==> config.mk <==
export PLATFORM = ihp-sg13g2
export DESIGN_NAME = card6_bus_tracer
export DESIGN_NICKNAME = d
export VERILOG_FILES = /design/src/rtl/card6_bus_tracer.sv
export SDC_FILE = /design/constraint.sdc
export NUM_CORES = 2
export LEC_CHECK = 0
export ABC_AREA = 1
export BUFFER_PORTS_ARGS = -buffer_cell sg13g2_buf_2
export CAP_MARGIN = 20
export CELL_PAD_IN_SITES_DETAIL_PLACEMENT = 1
export CELL_PAD_IN_SITES_GLOBAL_PLACEMENT = 1
export CORE_MARGIN = 25
export CORE_UTILIZATION = 49
export CTS_BUF_LIST = sg13g2_buf_2
export CTS_CLUSTER_DIAMETER = 40
export DETAILED_ROUTE_END_ITERATION = 8
export PLACE_DENSITY = 0.78
export SLEW_MARGIN = 15
export SYNTH_ARGS = -nofsm -noshare
export SYNTH_HDL_FRONTEND = slang
export SYNTH_SLANG_ARGS = --single-unit
==> constraint.sdc <==
create_clock -name clock -period 2.9 [get_ports clock]
set_input_delay 0.58 -clock clock [delete_from_list [all_inputs] [get_ports clock]]
set_output_delay 0.58 -clock clock [all_outputs]
set_load 0.03 [all_outputs]
==> src/rtl/card6_bus_tracer.sv <==
// card6_bus_tracer: on-chip trace capture of the CARD6 address/data buses.
// Samples are qualified per mode, stamped with a capture tick and stored in a
// circular buffer that is drained through a one-entry-per-cycle read port.
module card6_bus_tracer #(
  parameter int unsigned ADRS_W = 18,
  parameter int unsigned DATA_W = 6,
  parameter int unsigned DEPTH  = 64,
  parameter int unsigned TS_W   = 16,
  parameter int unsigned WRAP   = 0
) (
  input  logic                            clock,
  input  logic                            reset,
  input  logic [ADRS_W-1:0]               adrs_bus,
  input  logic [DATA_W-1:0]               data_bus,
  input  logic                            arm,
  input  logic                            stop,
  input  logic [1:0]                      mode,
  input  logic [ADRS_W-1:0]               match_adrs,
  input  logic [TS_W-1:0]                 stop_ticks,
  input  logic                            rd_en,
  output logic [TS_W+ADRS_W+DATA_W-1:0]   rd_data,
  output logic                            rd_valid,
  output logic [$clog2(DEPTH):0]          count,
  output logic                            empty,
  output logic                            full,
  output logic                            running,
  output logic                            done
);

  localparam int unsigned PTR_W = $clog2(DEPTH);
  localparam int unsigned CNT_W = PTR_W + 1;
  localparam int unsigned SMP_W = ADRS_W + DATA_W;
  localparam int unsigned ENT_W = TS_W + SMP_W;
  localparam logic [CNT_W-1:0] CNT_FULL = CNT_W'(DEPTH);
  localparam logic [CNT_W-1:0] CNT_LAST = CNT_W'(DEPTH - 1);
  localparam bit WRAP_EN = (WRAP != 0);

  typedef enum logic [1:0] {ST_IDLE, ST_CAPTURE, ST_DONE} state_t;

  state_t             state, state_next;
  logic [ENT_W-1:0]   mem [DEPTH];
  logic [PTR_W-1:0]   wr_ptr, rd_ptr;
  logic [TS_W-1:0]    tick;
  logic [SMP_W-1:0]   last_smp;
  logic               first_smp;
  logic [SMP_W-1:0]   smp_c;
  logic               qual_c, run_end_c, cap_c, pop_c;
  logic [CNT_W-1:0]   count_next;

  assign smp_c     = {adrs_bus, data_bus};
  assign run_end_c = (stop_ticks != '0) && (tick == stop_ticks - TS_W'(1));

  // Sample qualification for the current bus values; mode 3 acts like mode 0
  always_comb begin
    qual_c = 1'b1;
    case (mode)
      2'd1:    qual_c = first_smp || (smp_c != last_smp);
      2'd2:    qual_c = (adrs_bus == match_adrs);
      default: qual_c = 1'b1;
    endcase
  end

  // State register
  always_ff @(posedge clock or posedge reset) begin
    if (reset) state <= ST_IDLE;
    else       state <= state_next;
  end

  // Next state plus capture/pop strobes; arm overrides everything else
  always_comb begin
    state_next = state;
    cap_c      = 1'b0;
    pop_c      = 1'b0;
    case (state)
      ST_CAPTURE: begin
        cap_c = qual_c;
        if (stop || run_end_c || (!WRAP_EN && cap_c && (count == CNT_LAST)))
          state_next = ST_DONE;
      end
      default: pop_c = rd_en && (count != '0);
    endcase
    if (arm) begin
      state_next = ST_CAPTURE;
      cap_c      = 1'b0;
      pop_c      = 1'b0;
    end
  end

  // Occupancy after this edge; a write into a full wrapping buffer keeps it full
  always_comb begin
    count_next = count;
    if (arm)                               count_next = '0;
    else if (cap_c && (count != CNT_FULL)) count_next = count + CNT_W'(1);
    else if (pop_c)                        count_next = count - CNT_W'(1);
  end

  // Pointers, tick counter, change history and registered status/read outputs
  always_ff @(posedge clock or posedge reset) begin
    if (reset) begin
      wr_ptr    <= '0;
      rd_ptr    <= '0;
      count     <= '0;
      empty     <= 1'b1;
      full      <= 1'b0;
      running   <= 1'b0;
      done      <= 1'b0;
      tick      <= '0;
      last_smp  <= '0;
      first_smp <= 1'b0;
      rd_data   <= '0;
      rd_valid  <= 1'b0;
    end else begin
      count    <= count_next;
      empty    <= (count_next == '0);
      full     <= (count_next == CNT_FULL);
      running  <= (state_next == ST_CAPTURE);
      done     <= (state_next == ST_DONE);
      rd_valid <= pop_c;
      if (pop_c) rd_data <= mem[rd_ptr];
      if (arm) begin
        wr_ptr    <= '0;
        rd_ptr    <= '0;
        tick      <= '0;
        last_smp  <= '0;
        first_smp <= 1'b1;
      end else begin
        if (state == ST_CAPTURE) begin
          first_smp <= 1'b0;
          if (tick != '1) tick <= tick + TS_W'(1);
        end
        if (cap_c) begin
          wr_ptr   <= wr_ptr + PTR_W'(1);
          last_smp <= smp_c;
          if (count == CNT_FULL) rd_ptr <= rd_ptr + PTR_W'(1);
        end
        if (pop_c) rd_ptr <= rd_ptr + PTR_W'(1);
      end
    end
  end

  // Trace storage; contents need no reset since count gates every read
  always_ff @(posedge clock) begin
    if (cap_c) mem[wr_ptr] <= {tick, smp_c};
  end

endmodule
==> impl_metrics.toml <==
[status]
status = "finished with violations"
failed_checks = "fanout limit"

[drt]
wl_per_cell_um = 33.0
drc = 0
dr.pass1.iters = 5
via_per_inst = 5.86
ant_nets = 0
vias = 110000
drt_iter0_markers = 6269
totalWireLength_um = 620000

[worst_setup_path]
endpoint_kind = "flop"
crit_path_top_delay_cell = "dfrbpq_1"
timing.rr.start = "rd_ptr[0]$_DFFE_PP0P_"
cp.arrival_ns = 3.68
path_common_cell = "nand3_1"
path_delay_family = "buffers and inverters"
worstPathRequired_ns = 3.87
cp-startpoint = "rd_ptr[0]$_DFFE_PP0P_"
crit_type = "flop to flop"
cpPeakStageDelay_ns = 0.34
cp.buffers_inverters = 7
startpoint_type = "flop"
critical_path_peak_fanout = 8
cp_cell_sequence = "nand2_1 > inv_2 > buf_8 > buf_8 > buf_2 > buf_2 > buf_2 > buf_1 > a21oi_1 > nand3_1 > nand3_1 > nand3_1 > nand3_1 > a21oi_1 > a21o_1"

[layout]
nFillCells = 32300
drive_above_1_share_pct = 10.6
design_area_um2 = 268000
most-common-layout-cells = "nand2_1 (3062), o21ai_1 (2721), dfrbpq_1 (2667)"
area_growth_pct = 15.2
fin_nets = 18400
layout_commonest_cell = "nand2_1"

[cts]
cts_tree = "done"
numCtsBuffers = 685
cts-root-buf = "buf_2"
cts.path.max_buffers = 4
path_clk_slew_ns = 0.09
cts_setup_buffers = 0
clk_latency_ns = 1.11
cts_sinks = 2667
htreeDepth = 7

[yosys]
synthCells = 14000
synth_cell_types = 35
yosys_warnings = 1
ys_ff_latch = 2667
ys.flop_type = "dfrbpq_1"
synth_area_um2 = 233000
syn_avg_cell_area_um2 = 16.6
yosysSeqAreaShare_pct = 56.1

[placed_design]
port_buffers = 116
gp_congestion = 0.476
post_dp_cell_area_um2 = 257000
hpwl_um = 474000

[sta]
worstMarginPinSlew_ns = 0.828
finalSetupTns_ns = 0
finalSetupViolCount = 0
drv_slew = 0
slew_headroom_pct = 67.0
period_minus_slack_ns = 2.70
fmax_ghz = 0.370
skew_ns = 0.0601
drv_fanout = 1
hold_viol = 0
rsz0062_at_grt = "no"
period_share_pct = 93.2

[grt]
grt_pass1_wl_um = 902000
antenna_found_initial = 17
grt_pass1_vias = 115000
grt.overflow.total = 0
grt_max_degree = 17
grt_usage_pct = 14.1

[floorplan]
die-area_um2 = 546000
initial_core_util_pct = 49.4
tap_cells = 0
dieHeight_um = 739
io_pins = 117
die_w_um = 739
num_rows = 181
coreArea_um2 = 471000

[power_and_ir_drop]
ir_drop_mv = 12.3
p_leak_uw = 11.9
power_density_nw_per_um2 = 325

[hold_path]
min_path_type = "input pin to flop"
min_from = "mode[1]"

[job]
drv_cap = 0
## repair_timing
action,CTS,global route
hold buffers,43,4
endpoints found under the hold margin,90,7
resized for setup,1,3
setup endpoints to repair,1,13
pin swaps,0,1
## cells by family (layout without fill, tap and decap cells)
| family | Yosys count | in the layout | share of synthesized area [%] |
|---|---|---|---|
| AND/OR/NAND/NOR | 6187 | 6187 | 21.8 |
| buffers and inverters | 1571 | 3810 | 7.65 |
| flip-flops | 2667 | 2667 | 56.1 |
| multiplexers | 15 | 15 | 0.117 |
| AO/OA/AOI/OAI | 3529 | 3529 | 14.1 |
| XOR/XNOR | 35 | 35 | 0.218 |
| other | 1 | 2561 | 0.00312 |
## synth_stat cells (59+ instances only)
master,instances,area [um^2]
a21oi_1,491,4450
a221oi_1,59,856
a22oi_1,222,2410
buf_1,740,5370
buf_2,184,1670
buf_4,266,3860
buf_8,264,6230
dfrbpq_1,2667,131000
inv_1,112,610
nand2_1,3062,22200
nand2_2,73,795
nand2b_1,1154,10500
nand3_1,1657,15000
nor2_1,114,827
o21ai_1,2721,24700
## area by class of cell
cell class	instances	area (um^2)	share of cell area, %
Tie cell	2560	18600	6.93
Sequential cell	2667	131000	48.7
Timing Repair Buffer	2530	23600	8.80
Clock buffer	785	7120	2.66
Antenna cell	1	5.44	0.00203
Multi-Input combinational cell	9766	84300	31.4
Clock inverter	378	3200	1.19
Inverter	117	679	0.253
## sequential cells by signal, indices dropped and copies added (netlist names)
| register | cells |
|---|---|
| count | 7 |
| done | 1 |
| empty | 1 |
| first_smp | 1 |
| full | 1 |
| last_smp | 24 |
| mem | 2560 |
| rd_data | 40 |
| rd_ptr | 6 |
| rd_valid | 1 |
| running | 1 |
| state | 2 |
| tick | 16 |
| wr_ptr | 6 |
## per-layer routing
metal | wire length (um) | GRT usage, % | part of all wire (%) | up-vias
Metal1 | - | - | - | 55700
Metal2 | 309000 | 32.5 | 50 | 52000
Metal3 | 288000 | 24.1 | 46 | 2562
Metal4 | 22300 | 0.409 | 3.6 | 52
Metal5 | 628 | 0.0110 | 0.10 | -
## per-stage QoR
stage               total power (uW)  util [%]  hold WS [ns]  setup slack [ns]  instances
finish                         87100      56.9         0.204             0.197      18800
global route                   90400      56.9      -0.00178            0.0145      18800
CTS                            86500      56.9      0.000424            0.0749      18800
detailed placement             70800      54.6         0.278            0.0558      17600
global placement               70500      54.6         0.273            0.0999      17600
floorplan                      62900         -         0.265             0.274      16600
## tightest hold or removal path: cells and delay by family
family                 cells  cell delay (ns)
and+or+nand+nor            7             0.39
AOI/OAI and AO/OA          1             0.05
buffers and inverters      2             0.23
## path summary, 6_finish.rpt
kind,endpoint,cells after the start,slack [ns]
setup reg to reg,rd_data[20]$_DFFE_PP0P_,15,0.20
hold / removal,last_smp[23]$_DFFE_PP0P_,10,0.20
max in group asynchronous,rd_data[16]$_DFFE_PP0P_,5,2.02
setup / recovery,rd_data[20]$_DFFE_PP0P_,15,0.20
min in group asynchronous,count[1]$_DFF_PP0_,3,0.39
hold reg to reg,mem[16][39]$_DFFE_PP_,2,0.29
## where the power goes
part           switching, uW  internal, uW
clock                  10700          6210
sequential               369         50400
combinational          13400          6070
(Power assumes the default switching activity.)
